This run uses the IHP SG13G2 PDK with a modified .lib file. The gates' delay, capacitance and power values were changed, so the results differ from those of the original IHP SG13G2. The other PDK files (.lef, .gds, wire RC) are unchanged.

File: src/rtl/as_gpio_in.sv
// as_gpio_in: memory-mapped GPIO input block.
// Pins are synchronised into clk_i and rising/falling edges are latched into
// sticky write-1-to-clear pending registers. Reads are registered one cycle.
// irq_o is raised while any enabled edge is pending.
module as_gpio_in #(
  parameter int nr_in       = 8,
  parameter int sync_stages = 2,
  parameter int addr_width  = 3,
  parameter int data_width  = 64
) (
  input  logic                  clk_i,
  input  logic                  rst_i,
  input  logic [nr_in-1:0]      gpio_i,
  input  logic                  cs_i,
  input  logic                  we_i,
  input  logic [addr_width-1:0] addr_i,
  input  logic [data_width-1:0] wdata_i,
  output logic [data_width-1:0] rdata_o,
  output logic                  rvalid_o,
  output logic                  irq_o
);

  // Warm-up counter saturates at sync_stages+1; edges are only trusted after
  // that, so a pin already high out of reset is not seen as a rising edge.
  localparam int              CW        = 3;
  localparam logic [CW-1:0]   WARM_DONE = CW'(sync_stages + 1);

  localparam logic [addr_width-1:0] A_DATA = addr_width'(0);
  localparam logic [addr_width-1:0] A_RP   = addr_width'(1);
  localparam logic [addr_width-1:0] A_FP   = addr_width'(2);
  localparam logic [addr_width-1:0] A_RE   = addr_width'(3);
  localparam logic [addr_width-1:0] A_FE   = addr_width'(4);

  logic [sync_stages-1:0][nr_in-1:0] sync_q, sync_d;
  logic [nr_in-1:0]      prev_q, prev_d;
  logic [nr_in-1:0]      rpend_q, rpend_d, fpend_q, fpend_d;
  logic [nr_in-1:0]      ren_q, ren_d, fen_q, fen_d;
  logic [CW-1:0]         warm_q, warm_d;
  logic [data_width-1:0] rdata_q, rdata_d;
  logic                  rvalid_q, rvalid_d;
  logic                  irq_q, irq_d;

  logic [nr_in-1:0] synced, rise, fall, wmask;
  logic             edge_en, rd_en, wr_en;

  // Upper write-data bits beyond nr_in have no register behind them.
  logic unused_wdata;
  assign unused_wdata = ^wdata_i;

  // Synchroniser shift chain; stage 0 samples the raw pins.
  always_comb begin
    sync_d = {sync_q[sync_stages-2:0], gpio_i};
  end

  // Edge detect, pending/enable register updates, read mux and irq.
  always_comb begin
    synced  = sync_q[sync_stages-1];
    edge_en = (warm_q == WARM_DONE);
    rise    = edge_en ? (synced & ~prev_q) : '0;
    fall    = edge_en ? (~synced & prev_q) : '0;
    rd_en   = cs_i & ~we_i;
    wr_en   = cs_i & we_i;
    wmask   = wdata_i[nr_in-1:0];

    warm_d  = edge_en ? warm_q : warm_q + CW'(1);
    prev_d  = synced;

    rpend_d = rpend_q;
    fpend_d = fpend_q;
    ren_d   = ren_q;
    fen_d   = fen_q;
    if (wr_en) begin
      case (addr_i)
        A_RP:    rpend_d = rpend_q & ~wmask;
        A_FP:    fpend_d = fpend_q & ~wmask;
        A_RE:    ren_d   = wmask;
        A_FE:    fen_d   = wmask;
        default: ;
      endcase
    end
    // A new edge overrides a same-cycle clear of that bit.
    rpend_d = rpend_d | rise;
    fpend_d = fpend_d | fall;

    // Reads see register values from before this cycle's update.
    rdata_d = rdata_q;
    if (rd_en) begin
      rdata_d = '0;
      case (addr_i)
        A_DATA:  rdata_d[nr_in-1:0] = synced;
        A_RP:    rdata_d[nr_in-1:0] = rpend_q;
        A_FP:    rdata_d[nr_in-1:0] = fpend_q;
        A_RE:    rdata_d[nr_in-1:0] = ren_q;
        A_FE:    rdata_d[nr_in-1:0] = fen_q;
        default: ;
      endcase
    end
    rvalid_d = rd_en;
    irq_d    = (|(rpend_q & ren_q)) | (|(fpend_q & fen_q));
  end

  // State registers, all cleared by the asynchronous reset.
  always_ff @(posedge clk_i or negedge rst_i) begin
    if (!rst_i) begin
      sync_q   <= '0;
      prev_q   <= '0;
      rpend_q  <= '0;
      fpend_q  <= '0;
      ren_q    <= '0;
      fen_q    <= '0;
      warm_q   <= '0;
      rdata_q  <= '0;
      rvalid_q <= 1'b0;
      irq_q    <= 1'b0;
    end else begin
      sync_q   <= sync_d;
      prev_q   <= prev_d;
      rpend_q  <= rpend_d;
      fpend_q  <= fpend_d;
      ren_q    <= ren_d;
      fen_q    <= fen_d;
      warm_q   <= warm_d;
      rdata_q  <= rdata_d;
      rvalid_q <= rvalid_d;
      irq_q    <= irq_d;
    end
  end

  assign rdata_o  = rdata_q;
  assign rvalid_o = rvalid_q;
  assign irq_o    = irq_q;

endmodule
File: config.mk
export PLATFORM = ihp-sg13g2
export DESIGN_NAME = as_gpio_in
export DESIGN_NICKNAME = d
export VERILOG_FILES = /design/src/rtl/as_gpio_in.sv
export SDC_FILE = /design/constraint.sdc
export NUM_CORES = 1
export LEC_CHECK = 0
export ABC_AREA = 0
export BUFFER_PORTS_ARGS = -buffer_cell sg13g2_buf_2
export CORE_UTILIZATION = 46
export CTS_CLUSTER_DIAMETER = 80
export DETAILED_ROUTE_END_ITERATION = 7
export LIB_FILES = /design/modified/sg13g2_stdcell_typ_1p20V_25C.lib
export PLACE_DENSITY = 0.74
export SKIP_LAST_GASP = 1
export SLEW_MARGIN = 20
export SYNTH_ARGS = -nofsm -noshare
export SYNTH_HDL_FRONTEND = slang
export SYNTH_SLANG_ARGS = --single-unit
File: constraint.sdc
create_clock -name clk_i -period 1.25 [get_ports clk_i]
set_clock_uncertainty 0.05 [all_clocks]
set_input_delay 0.0625 -clock clk_i [delete_from_list [all_inputs] [get_ports clk_i]]
set_output_delay 0.0625 -clock clk_i [all_outputs]
set_load 0.02 [all_outputs]
File: ihp-sg13g2_excerpts/config.mk
# Excerpt of ihp-sg13g2/config.mk
# The design's config.mk overrides what is set with ?=.
export DONT_USE_CELLS += \
sg13g2_lgcp_1 \
sg13g2_sighold \
sg13g2_slgcp_1 \
sg13g2_dfrbp_2
export IO_PLACER_V ?= Metal2
export IO_PLACER_H ?= Metal3
export MIN_ROUTING_LAYER    ?= Metal2
export MAX_ROUTING_LAYER    ?= Metal5
File: ihp-sg13g2_excerpts/tech.lef
# Excerpt of ihp-sg13g2/lef/sg13g2_tech.lef
LAYER Metal2
  TYPE ROUTING ;
  DIRECTION VERTICAL ;
  PITCH 0.48 ;
  WIDTH 0.20 ;
END Metal2
LAYER Metal3
  TYPE ROUTING ;
  DIRECTION HORIZONTAL ;
  PITCH 0.42 ;
  WIDTH 0.20 ;
END Metal3
LAYER Metal4
  TYPE ROUTING ;
  DIRECTION VERTICAL ;
  PITCH 0.48 ;
  WIDTH 0.20 ;
END Metal4
LAYER Metal5
  TYPE ROUTING ;
  DIRECTION HORIZONTAL ;
  PITCH 0.42 ;
  WIDTH 0.20 ;
END Metal5
# Excerpt of ihp-sg13g2/lef/sg13g2_stdcell.lef
SITE CoreSite
  CLASS CORE ;
  SIZE 0.48 BY 3.78 ;
END CoreSite
File: ihp-sg13g2_excerpts/setRC.tcl
# Excerpt of ihp-sg13g2/setRC.tcl
# Resistance in kohm and capacitance in pF, per um of wire. Final timing uses extracted values instead.
set_layer_rc -layer Metal2 -resistance 2.53519E-03 -capacitance 1.69121E-04
set_layer_rc -layer Metal3 -resistance 1.54329E-03 -capacitance 1.82832E-04
set_layer_rc -layer Metal4 -resistance 6.31424E-04 -capacitance 1.66454E-04
set_layer_rc -layer Metal5 -resistance 6.84051E-04 -capacitance 8.57431E-05
set_wire_rc -signal -resistance 2.07259E-03 -capacitance 1.73072E-04
set_wire_rc -clock -resistance 2.48603E-03 -capacitance 1.44812E-04
File: ihp-sg13g2_excerpts/modified/cells.lib
/* modified .lib: these are not the original PDK's values */
/* Excerpt of the modified library that the flow read. Cells: for some kinds of gate, the type with
   the most total area after synthesis of run 1. Some cells of the worst setup path after layout of
   run 1 are included. Some of that path's arcs have their delay table, with only the index points
   near the path's slews and loads. Where several tables fit an arc's edges, the slowest sets its
   delay; tables that set no delay on this path are left out. Further tables are examples, with
   their first few index points only. Everything else is left out. */
/* /design/modified/sg13g2_stdcell_typ_1p20V_25C.lib (modified) */
library (sg13g2_stdcell_typ_1p20V_25C) {
  delay_model : table_lookup;
  capacitive_load_unit (1,pf);
  leakage_power_unit : "1pW";
  time_unit : "1ns";
  voltage_unit : "1V";
  input_threshold_pct_fall : 50;
  input_threshold_pct_rise : 50;
  nom_voltage : 1.2;
  output_threshold_pct_fall : 50;
  output_threshold_pct_rise : 50;
  slew_lower_threshold_pct_fall : 20;
  slew_lower_threshold_pct_rise : 20;
  slew_upper_threshold_pct_fall : 80;
  slew_upper_threshold_pct_rise : 80;
  power_lut_template (POWER_7x7ds1) {
    variable_1 : input_transition_time;
    variable_2 : total_output_net_capacitance;
  }
  lu_table_template (TIMING_DELAY_7x7ds1) {
    variable_1 : input_net_transition;
    variable_2 : total_output_net_capacitance;
  }
  power_lut_template (passive_POWER_7x1ds1) {
    variable_1 : input_transition_time;
  }
  cell (sg13g2_a21oi_1) {
    area : 9.072;
    pin (Y) {
      direction : "output";
      function : "!((A1*A2)+B1)";
      timing () {
        related_pin : "B1";
        timing_sense : negative_unate;
        timing_type : combinational;
        when : "(A1 * !A2)";
        cell_rise (TIMING_DELAY_7x7ds1) {
          index_1 ("0.0186, 0.0966");
          index_2 ("0.001, 0.0234");
          values ( \
            "0.0632801, 0.254371", \
            "0.102208, 0.30476" \
          );
        }
      }
    }
    pin (A1) {
      direction : "input";
      capacitance : 0.00256183;
    }
    pin (A2) {
      direction : "input";
      capacitance : 0.00259207;
    }
    pin (B1) {
      direction : "input";
      capacitance : 0.00244655;
    }
  }
  cell (sg13g2_a22oi_1) {
    area : 10.8486;
    cell_leakage_power : 147.197;
    pin (Y) {
      direction : "output";
      function : "!((A1*A2)+(B1*B2))";
      timing () {
        related_pin : "B2";
        timing_sense : negative_unate;
        timing_type : combinational;
        when : "(A1 * !A2)";
        cell_fall (TIMING_DELAY_7x7ds1) {
          index_1 ("0.0186, 0.0966, 0.174, 0.3294");
          index_2 ("0.001, 0.0234");
          values ( \
            "0.0494819, 0.183766", \
            "0.0855859, 0.243699", \
            "0.106076, 0.295334", \
            "0.133822, 0.376166" \
          );
        }
      }
    }
    pin (A1) {
      direction : "input";
      capacitance : 0.00263807;
    }
    pin (A2) {
      direction : "input";
      capacitance : 0.00263134;
    }
    pin (B1) {
      direction : "input";
      capacitance : 0.00258219;
    }
    pin (B2) {
      direction : "input";
      capacitance : 0.00256308;
    }
  }
  cell (sg13g2_and4_1) {
    area : 14.5152;
    cell_leakage_power : 171.657;
    pin (X) {
      direction : "output";
      function : "(A*B*C*D)";
      timing () {
        related_pin : "A";
        timing_sense : positive_unate;
        timing_type : combinational;
        cell_rise (TIMING_DELAY_7x7ds1) {
          index_1 ("0.0186, 0.0966, 0.174");
          index_2 ("0.001, 0.0234, 0.039");
          values ( \
            "0.129713, 0.224181, 0.276129", \
            "0.164, 0.259251, 0.311106", \
            "0.192004, 0.2883, 0.340501" \
          );
        }
      }
    }
    pin (A) {
      direction : "input";
      capacitance : 0.00187212;
    }
    pin (B) {
      direction : "input";
      capacitance : 0.00197167;
    }
    pin (C) {
      direction : "input";
      capacitance : 0.00196804;
    }
    pin (D) {
      direction : "input";
      capacitance : 0.00197433;
    }
  }
  cell (sg13g2_buf_1) {
    area : 7.2576;
    cell_leakage_power : 182.023;
    pin (X) {
      direction : "output";
      function : "A";
      internal_power () {
        related_pin : "A";
        rise_power (POWER_7x7ds1) {
          index_1 ("0.0186, 0.0966");
          index_2 ("0.001, 0.0234, 0.039");
          values ( \
            "0.00445725, 0.00477705, 0.00476883", \
            "0.00424558, 0.00450771, 0.00456761" \
          );
        }
      }
    }
    pin (A) {
      direction : "input";
      capacitance : 0.00181071;
    }
  }
  cell (sg13g2_buf_2) {
    area : 9.072;
    pin (X) {
      direction : "output";
      function : "A";
      timing () {
        related_pin : "A";
        timing_sense : positive_unate;
        timing_type : combinational;
        cell_fall (TIMING_DELAY_7x7ds1) {
          index_1 ("0.0186, 0.0966, 0.174");
          index_2 ("0.001, 0.0468");
          values ( \
            "0.0915716, 0.183852", \
            "0.145993, 0.240224", \
            "0.181773, 0.27886" \
          );
        }
      }
    }
    pin (A) {
      direction : "input";
      capacitance : 0.00209541;
    }
  }
  cell (sg13g2_dfrbpq_1) {
    area : 48.9888;
    cell_leakage_power : 663.671;
    pin (Q) {
      direction : "output";
      function : "IQ";
      timing () {
        related_pin : "CLK";
        timing_sense : non_unate;
        timing_type : rising_edge;
        cell_rise (TIMING_DELAY_7x7ds1) {
          index_1 ("0.0186, 0.0966");
          index_2 ("0.001, 0.0234");
          values ( \
            "0.193827, 0.274729", \
            "0.240415, 0.32203" \
          );
        }
      }
    }
    pin (CLK) {
      direction : "input";
      capacitance : 0.00238192;
      internal_power () {
        rise_power (passive_POWER_7x1ds1) {
          index_1 ("0.0186, 0.0966, 0.174");
          values ( \
            "0.00894791, 0.00863501, 0.00865639" \
          );
        }
      }
    }
    pin (D) {
      direction : "input";
      capacitance : 0.00122087;
    }
    pin (RESET_B) {
      direction : "input";
      capacitance : 0.00437453;
    }
    ff (IQ,IQN) {
      clear : "RESET_B'";
      clocked_on : "CLK";
      next_state : "D";
    }
  }
  cell (sg13g2_inv_1) {
    area : 5.4432;
    cell_leakage_power : 58.593;
    pin (Y) {
      direction : "output";
      function : "!(A)";
      timing () {
        related_pin : "A";
        timing_sense : negative_unate;
        timing_type : combinational;
        cell_rise (TIMING_DELAY_7x7ds1) {
          index_1 ("0.0186, 0.0966, 0.174");
          index_2 ("0.001, 0.0234, 0.039");
          values ( \
            "0.0300245, 0.123949, 0.18708", \
            "0.0581568, 0.185973, 0.251619", \
            "0.0722106, 0.235104, 0.308406" \
          );
        }
      }
    }
    pin (A) {
      direction : "input";
      capacitance : 0.00344094;
    }
  }
  cell (sg13g2_mux2_1) {
    area : 18.144;
    cell_leakage_power : 369.509;
    pin (X) {
      direction : "output";
      function : "(!S*A0)+(S*A1)";
      timing () {
        related_pin : "A0";
        timing_sense : positive_unate;
        timing_type : combinational;
        cell_rise (TIMING_DELAY_7x7ds1) {
          index_1 ("0.0186, 0.0966, 0.174");
          index_2 ("0.001, 0.0234");
          values ( \
            "0.0723191, 0.136964", \
            "0.104828, 0.169777", \
            "0.12695, 0.192716" \
          );
        }
      }
      internal_power () {
        related_pin : "S";
        rise_power (POWER_7x7ds1) {
          index_1 ("0.0186, 0.0966, 0.174");
          index_2 ("0.001, 0.0234, 0.039");
          values ( \
            "0.00835063, 0.00870078, 0.00872608", \
            "0.0082666, 0.00859899, 0.00865272", \
            "0.00823789, 0.00850515, 0.00856182" \
          );
        }
      }
    }
    pin (A0) {
      direction : "input";
      capacitance : 0.00275274;
    }
    pin (A1) {
      direction : "input";
      capacitance : 0.00285576;
    }
    pin (S) {
      direction : "input";
      capacitance : 0.00499981;
    }
  }
  cell (sg13g2_nand2b_1) {
    area : 9.072;
    cell_leakage_power : 151.769;
    pin (Y) {
      direction : "output";
      function : "!(!A_N*B)";
      timing () {
        related_pin : "A_N";
        timing_sense : positive_unate;
        timing_type : combinational;
        cell_fall (TIMING_DELAY_7x7ds1) {
          index_1 ("0.0186, 0.0966, 0.174");
          index_2 ("0.001, 0.0234");
          values ( \
            "0.0839514, 0.212639", \
            "0.12711, 0.256593", \
            "0.153886, 0.283766" \
          );
        }
      }
    }
    pin (A_N) {
      direction : "input";
      capacitance : 0.00257851;
    }
    pin (B) {
      direction : "input";
      capacitance : 0.00347918;
    }
  }
  cell (sg13g2_nor2b_1) {
    area : 9.072;
    cell_leakage_power : 177.151;
    pin (Y) {
      direction : "output";
      function : "!(A+!B_N)";
      timing () {
        related_pin : "A";
        timing_sense : negative_unate;
        timing_type : combinational;
        cell_rise (TIMING_DELAY_7x7ds1) {
          index_1 ("0.0186, 0.0966, 0.174");
          index_2 ("0.001, 0.0234, 0.039");
          values ( \
            "0.0328495, 0.156322, 0.240178", \
            "0.0541763, 0.189125, 0.273088", \
            "0.0656732, 0.220226, 0.305513" \
          );
        }
      }
    }
    pin (A) {
      direction : "input";
      capacitance : 0.00228031;
    }
    pin (B_N) {
      direction : "input";
      capacitance : 0.00176743;
    }
  }
  cell (sg13g2_o21ai_1) {
    area : 9.072;
    cell_leakage_power : 111.443;
    pin (Y) {
      direction : "output";
      function : "!((A1+A2)*B1)";
      timing () {
        related_pin : "A1";
        timing_sense : negative_unate;
        timing_type : combinational;
        cell_rise (TIMING_DELAY_7x7ds1) {
          index_1 ("0.0186, 0.0966, 0.174");
          index_2 ("0.001, 0.0234");
          values ( \
            "0.062831, 0.210209", \
            "0.0896274, 0.24067", \
            "0.107051, 0.266739" \
          );
        }
      }
    }
    pin (A1) {
      direction : "input";
      capacitance : 0.00401214;
    }
    pin (A2) {
      direction : "input";
      capacitance : 0.00397531;
    }
    pin (B1) {
      direction : "input";
      capacitance : 0.00381946;
    }
  }
  cell (sg13g2_or2_1) {
    area : 9.072;
    cell_leakage_power : 155.108;
    pin (X) {
      direction : "output";
      function : "(A+B)";
      timing () {
        related_pin : "A";
        timing_sense : positive_unate;
        timing_type : combinational;
        cell_rise (TIMING_DELAY_7x7ds1) {
          index_1 ("0.0186, 0.0966, 0.174");
          index_2 ("0.001, 0.0234, 0.039");
          values ( \
            "0.0479117, 0.10399, 0.140908", \
            "0.0795008, 0.136024, 0.172987", \
            "0.0998725, 0.157134, 0.194063" \
          );
        }
      }
    }
    pin (A) {
      direction : "input";
      capacitance : 0.00274031;
    }
    pin (B) {
      direction : "input";
      capacitance : 0.0025498;
    }
  }
  cell (sg13g2_tielo) {
    area : 7.2576;
    cell_leakage_power : 94.8707;
    pin (L_LO) {
      direction : "output";
      function : "0";
    }
  }
}
# results with the modified .lib
---- After elaboration in Yosys (flattened, before gate mapping) ----
Cells that the tools add are included.
word-level totals
  register bits after elaboration ......... 69
  output and inout bits ................... 66
operators by class
  add/subtract/negate cells ............... 1
  equal/unequal tests ..................... 5
  mux-type cells .......................... 7
  bitwise operators ....................... 15
  reductions and logical operators ........ 5
operators with widths
  operator                                             count
  AND 8 bit                                            6
  2-to-1 mux 8 bit                                     6
  case mux 8 bit (5 select lines)                      1
  NOT 8 bit                                            3
  bitwise OR 8 bit                                     2
  OR reduction 8 bit                                   2
  equality test 3 x 2 -> 1 bit, second input constant  3
  AND reduction 2 bit                                  2
  adder 3 x 1 -> 3 bit, second input constant          1
  equality test 3 x 1 -> 1 bit, second input constant  1
  equality test 3 bit, second input constant           1
  zero test 3 bit                                      1
  AND 1 bit                                            2
  NOT 1 bit                                            1
  bitwise OR 1 bit                                     1

---- Depth between registers and ports, before layout ----
Gate-level depths: netlist of run 1.
  word-level depth ........................ 5
  mapped depth ............................ 6

---- Worst setup path after synthesis of run 1 ----
Ideal clock, no wire load.
  kind .................................... register to register
  start ................................... register warm_q[0]
  end ..................................... register fpend_q[0]
  data arrival time ....................... 0.870 ns
  data required time ...................... 1.043 ns
  path slack .............................. 0.173 ns
  cell stages (with the launch flop) ...... 6
  buffers on the path ..................... 2
  period minus slack after synthesis ...... 1.077 ns
  cell sequence ........................... dfrbpq_1 -> nand2_1 -> or2_1 -> buf_2 -> buf_2 -> o21ai_1
between the ends
  cells in the longest elaborated chain, start to end .. 3
RTL lines
  element                       RTL line  RTL
  start: declaration            38        logic [CW-1:0] warm_q, warm_d;
  start signal: assignment      122       warm_q <= warm_d;
  equality test 3 x 2 -> 1 bit  58        edge_en = (warm_q == WARM_DONE);
  2-to-1 mux 8 bit              60        fall = edge_en ? (~synced & prev_q) : '0;
  bitwise OR 8 bit              83        fpend_d = fpend_d | fall;
  named net fpend_d[0]          36        logic [nr_in-1:0] rpend_q, rpend_d, fpend_q, fpend_d;
  end signal: assignment        119       fpend_q <= fpend_d;
  end: declaration              36
The timed path passes the listed nets, and every way through them passes these cells.
A chain may end at the register's enable or synchronous reset.

---- Worst setup path after layout of run 1 ----
  start ................................... input port we_i
  end ..................................... register rdata_q[2], in the netlist rdata_o[2]
between the ends
  cells in the longest elaborated chain, start to end .. 2
RTL lines
  element                 RTL line  RTL
  start: declaration      15        input logic we_i,
  NOT 1 bit               61        rd_en = cs_i & ~we_i;
  AND 1 bit               61
  end signal: assignment  123       rdata_q <= rdata_d;
  end: declaration        39        logic [data_width-1:0] rdata_q, rdata_d;
No other way between the ends.

---- Use of the excerpt's cells after synthesis of run 1 ----
instances and area
  library cell                   count  total area (µm²)
  dfrbpq_1                       69     3380.2
  mux2_1                         28     508.0
  buf_1                          57     413.7
  o21ai_1                        37     335.7
  nand2b_1                       21     190.5
  a22oi_1                        17     184.4
  inv_1                          15     81.6
  a21oi_1                        8      72.6
  nor2b_1                        6      54.4
  and4_1                         2      29.0
  buf_2                          3      27.2
  or2_1                          2      18.1
  tielo                          1      7.3
  types not in the excerpt (11)  38     444.5
  all cells                      304    5747.4

---- Worst setup path after layout of run 1, arc by arc ----
Loads are pin plus wire capacitance. Wire resistance can move a delay away from a plain table lookup.
launch
  kind .................................... input to register
  input arrival ........................... 0.0625 ns
arcs
  library cell   pins      edges         input wire delay (ns)  input transition (ns)  load capacitance (pF)  cell delay (ns)  arrival at the output (ns)
  dlygate4sd3_1  A -> X    fall -> fall  0.0000                 0.0000                 0.0045                 0.5414           0.6039
  buf_2          A -> X    fall -> fall  0.0000                 0.0616                 0.0241                 0.1684           0.7723
  nand2b_1       A_N -> Y  fall -> fall  0.0003                 0.0742                 0.0171                 0.2073           0.9799
  buf_2          A -> X    fall -> fall  0.0002                 0.1517                 0.0282                 0.2283           1.2084
  a21oi_1        B1 -> Y   fall -> rise  0.0004                 0.0868                 0.0041                 0.1252           1.3340
  a22oi_1        B2 -> Y   rise -> fall  0.0000                 0.1000                 0.0032                 0.1018           1.4358
end of the path
  data arrival time ....................... 1.4358 ns
  data required time ...................... 1.5273 ns
  path slack .............................. 0.0915 ns

# results with the modified .lib
==> impl_metrics.ini, run 1 <==
[finish]
syn_to_final_growth_pct = 20.3
layout.nets = 471
antennaDiodeCount = 0
layout-drive-gt1-share = 0.182

[grt]
grt_max_degree = 17
grt_pass1_wl_um = 15500
overflow = 0
antenna_found_initial = 0
grt_pass1_vias = 2315
track_usage = 0.0668

[pwr]
vdd_drop_max_uv = 9640
p_sw_mw = 0.896
p_seq_frac = 0.584
p_int_mw = 3.61
p_per_area_nw_per_um2 = 652
p_clk_frac = 0.316
sw_frac_of_total = 0.199
leakage_nw = 601
combinationalPowerShare = 0.100

[logic_synthesis]
synth_top_cell_area_share = 0.588
synth_cells = 304
ys_warn_count = 1
syn_avg_cell_area_um2 = 18.9
ys_ff_latch = 69
ys_seq_area_frac = 0.588
synthFlopType = dfrbpq_1
syn_area_um2 = 5750
synth_area_leaders = dfrbpq_1 (59%), mux2_1 (8.8%), buf_1 (7.2%)
yosysTopAreaCell = dfrbpq_1
ys_types = 24
synth_most_common_cell = dfrbpq_1
synthTopCellsByCount = dfrbpq_1 (69), buf_1 (57), o21ai_1 (37)

[timing]
rsz0062_at_grt = false
fin_tns_setup_ns = 0
drv_slew = 0
max_slew_margin = 0.862
fin_crit_sh = 0.927
hold_viol = 0
period_needed_ns = 1.16
fin_ws_ns = 0.0915
worst_pin_slew_ns = 0.347
setup_viol = 0
max_freq_mhz = 863
drv_fanout = 1

[worst_setup_path]
end_kind = flop
cp_max_fo = 8
start_kind = input port
r2r_cells = 4
critPathKind = in -> reg
cp.required_ns = 1.53
crit_arrival_ns = 1.44

[clock_network]
clkSlewWorstSetupHoldPaths_ns = 0.05
cts_buffer_depth = 2
numCtsBuffers = 17
cts_tree = done
h-tree-depth = 4
clock_sinks = 69
clock-root-buffer = buf_4
clk_latency_ns = 0.49

[outcome]
status = finished with violations
violations = max-fanout violations

[floorplan]
tap_cells = 0
core.rowCount = 29
die_w_um = 147
initial_utilization = 0.471
ios = 145
die_area_um2 = 21500
die_height_um = 147
coreArea_um2 = 12200

[route]
first_pass_iters = 4
dr_wl_metal3_um = 4540
wl_metal2_um = 5150
highest_layer = Metal4
antenna_left = 0
wl_per_cell_um = 25.2
drc = 0
dr_wl_metal4_um = 427
drt_iter0_drc = 163
viasPerCell = 5.51
num_vias = 2211
drt_wl_total_um = 10100

[placement]
io_buffers = 32
dp_slack_ns = 0.0290
gp_congestion = 0.535
hpwl_um = 7630

[flow_run]
maxCapViolCount = 0

[worst_hold_path]
hp-class = in -> async
[worst paths after layout]
kind	startpoint	slack (ns)	endpoint
setup / recovery	we_i	0.09	rdata_o[2]
hold / removal	rst_i	0.01	prev_d[2]
setup reg to reg	warm_q[0]	0.14	rpend_q[5]
hold reg to reg	sync_d[13]	0.20	prev_d[5]
max in group asynchronous	rst_i	0.76	rdata_o[7]
min in group clk_i	addr_i[2]	0.09	rdata_o[1]
[placed cells by master (no fill, tap or decap)]
cell type and n:
dfrbpq_1 69, tielo 56, buf_2 52, o21ai_1 37, mux2_1 28, dlygate4sd3_1 22
nand2b_1 21, buf_1 19, a22oi_1 17, buf_8 16, inv_1 15, nand3_1 10
a21oi_1 8, nand4_1 7, nor2b_1 6, nor2b_2 3, and2_1 3, nand2_1 2
or2_1 2, and4_1 2, nor3_1 2, inv_2 1, or3_1 1, nor2_1 1
buf_4 1
[power groups by stage]
stage | logic [mW] | clock network, mW | registers (mW)
2_1_floorplan | 0.291 | 0 | 2.65
3_3_place_gp | 0.397 | 0 | 2.66
3_5_place_dp | 0.408 | 0 | 2.67
4_1_cts | 0.442 | 1.46 | 2.64
5_1_grt | 0.500 | 1.56 | 2.65
6_report | 0.449 | 1.42 | 2.64
[layout make-up]
type / instances / area [µm²]
Multi-Input combinational cell: 150 / 1680
Fill cell: 638 / 5290
Clock buffer: 28 / 492
Inverter: 16 / 88.9
Timing Repair Buffer: 82 / 869
Tie cell: 56 / 406
Sequential cell: 69 / 3380
[logic make-up after synthesis]
kind of cell | share of synthesized area
simple gates | 0.100
flops | 0.588
mux | 0.0884
compound gates | 0.103
buf+inv | 0.119
other cells | 0.00126
[per-layer routing]
metal   GRT usage  vias up
Metal1          -     1180
Metal2      0.164      966
Metal3      0.105       65
Metal4    0.00558        0
Metal5          0        -
[registers in the layout, indices dropped and copies added, names as in the netlist]
signal and flops:
fen_q 8, fpend_q 8, prev_d 8, prev_q 8, rdata_o 8, ren_q 8
rpend_q 8, sync_d 8, warm_q 3, irq_o 1, rvalid_o 1
[timing repair]
action,CTS,global route
setup buffers,0,0
hold buffers,21,1
gates resized for setup,0,0
endpoints found under the hold margin,45,1
[stage by stage]
| step | hold slack, ns | instance area, µm² | power (mW) | std cells | utilization |
|---|---|---|---|---|---|
| finish | 0.0137 | 6910 | 4.51 | 401 | 0.566 |
| global route | 0.00334 | 6910 | 4.72 | 401 | 0.566 |
| CTS | 0.00289 | 6900 | 4.53 | 400 | 0.565 |
| detailed placement | 0.142 | 6060 | 3.07 | 351 | 0.497 |
| global placement | 0.142 | 6060 | 3.06 | 351 | 0.497 |
| floorplan | 0.0525 | 6150 | 2.94 | 359 | - |
[critical path, cell delays in order]
cell and delay, ns:
dlygate4sd3_1 0.54, buf_2 0.17, nand2b_1 0.21, buf_2 0.23, a21oi_1 0.13, a22oi_1 0.10
Power figures use the tool's default switching activity.
==> run 2, diff against run 1 <==
REMOVE_ABC_BUFFERS = 1   (was default)
# results with the modified .lib
==> run 2 against run 1 <==
Effect of this change:
- the flow still finishes with violations (max-fanout violations)
- flip-flop and latch count did not move
- critical path depth did not move
- register-to-register slack barely moved
- first-iteration DRC count fell by 49%
- sequential share of layout area fell by 0.27 points
- critical path type unchanged
- clock power barely moved
- power barely moved
- utilization rose by 0.31 points
- largest cell class unchanged
- non-clock buffer count rose by 4
- critical endpoint unchanged
- fmax fell by 5.1%
- final area rose by 0.55%
==> impl_metrics.ini, run 2 (same netlist as run 1, synthesis figures left out) <==
[worst_setup_path]
r2r-start = warm_q[0]
critPathKind = in -> reg
start_kind = input port
cp-startpoint = we_i
cp_max_fo = 7
cp.required_ns = 1.50
end_kind = flop
crit_arrival_ns = 1.48

[timing]
drv_fanout = 1
max_slew_margin = 0.853
rsz0062_at_grt = false
hold_viol = 0
fin_tns_setup_ns = 0
hold-worst-slack_ns = 0.0951
period_needed_ns = 1.22
fin_crit_sh = 0.977
setup_viol = 0
max_freq_mhz = 819
worst_pin_slew_ns = 0.368
drv_slew = 0

[flow_run]
maxCapViolCount = 0

[floorplan]
coreArea_um2 = 12200
ios = 145
die_area_um2 = 21500
core.rowCount = 29
tap_cells = 0
die_height_um = 147
initial_utilization = 0.471
die_w_um = 147

[clock_network]
cts_buffer_depth = 2
clock-root-buffer = buf_4
clock_sinks = 69
cts_tree = done
clk_latency_ns = 0.48
cts_setup_buffers = 0
h-tree-depth = 4
clkSlewWorstSetupHoldPaths_ns = 0.05
numCtsBuffers = 17

[route]
antenna_left = 0
drt_iter0_drc = 83
wl_per_cell_um = 25.5
num_vias = 2234
drc = 0
first_pass_iters = 5
drt_wl_total_um = 10300
viasPerCell = 5.52

[worst_hold_path]
hold_start = addr_i[2]
hp-class = in -> reg

[placement]
hpwl_um = 7870
io_buffers = 32
place_area_um2 = 6080
gp_congestion = 0.486

[finish]
final_cell_mix = dfrbpq_1 (69), tielo (56), buf_2 (52)
syn_to_final_growth_pct = 21.0
layout-drive-gt1-share = 0.180
layout.nets = 475
final_common_cell = dfrbpq_1
stdcell_area_um2 = 6950
fillCellCount = 643
antennaDiodeCount = 0

[outcome]
violations = max-fanout violations
status = finished with violations

[grt]
grt_max_degree = 17
track_usage = 0.0669
overflow = 0
grt_pass1_vias = 2294
grt_pass1_wl_um = 15800
antenna_found_initial = 0

[pwr]
leakage_nw = 595
vdd_drop_max_uv = 5100
p_per_area_nw_per_um2 = 649
finalPower_mw = 4.51
## run 2: changes by cell type in the layout (fill, tap and decap cells not counted)
cell           before  now
buf_1              19   22
dlygate4sd3_1      22   23
## run 2: timing repair
item | in CTS | in global routing
hold buffers | 23 | 0
hold endpoints to repair | 45 | 0
setup endpoints to repair | 0 | 2
resized for setup | 0 | 1
## run 2: routing by layer
layer   global-route usage  wire length [µm]
Metal3               0.103              4290
Metal4                   0               178
Metal2               0.173              5870
Metal5                   0                 0
## run 2: final timing paths
path / to / slack, ns / cells after the start
worst max-delay path: rdata_o[2] / 0.03 / 6
worst min-delay path: rdata_o[0] / 0.1 / 4
worst max register to register: rpend_q[0] / 0.13 / 4
worst min register to register: prev_d[1] / 0.20 / 0
max in group asynchronous: fen_q[4] / 0.17 / 4
min in group asynchronous: sync_d[9] / 0.39 / 2
## run 2: worst max-delay path: stages
cell,delay (ns)
buf_2,0.12
dlygate4sd3_1,0.60
nand2b_1,0.17
buf_2,0.22
a21oi_1,0.18
a22oi_1,0.13
## run 2: through the flow
step	setup slack, ns	util	cells
floorplan	0.162	-	291
global placement	-0.0884	0.498	354
detailed placement	-0.135	0.498	354
CTS	0.0748	0.569	405
global route	0.0254	0.570	405
finish	0.0287	0.570	405
## run 2: layout make-up
type,instances,area (µm²),area share
Clock buffer,28,492,0.0707
Inverter,16,88.9,0.0128
Multi-Input combinational cell,150,1680,0.241
Sequential cell,69,3380,0.486
Tie cell,56,406,0.0585
Timing Repair Buffer,86,907,0.130
## run 2: report_power, final
group	internal (mW)	switching [mW]	total [mW]
Sequential	2.53	0.0977	2.63
Combinational	0.193	0.267	0.461
Clock	0.889	0.532	1.42
Total	3.61	0.898	4.51
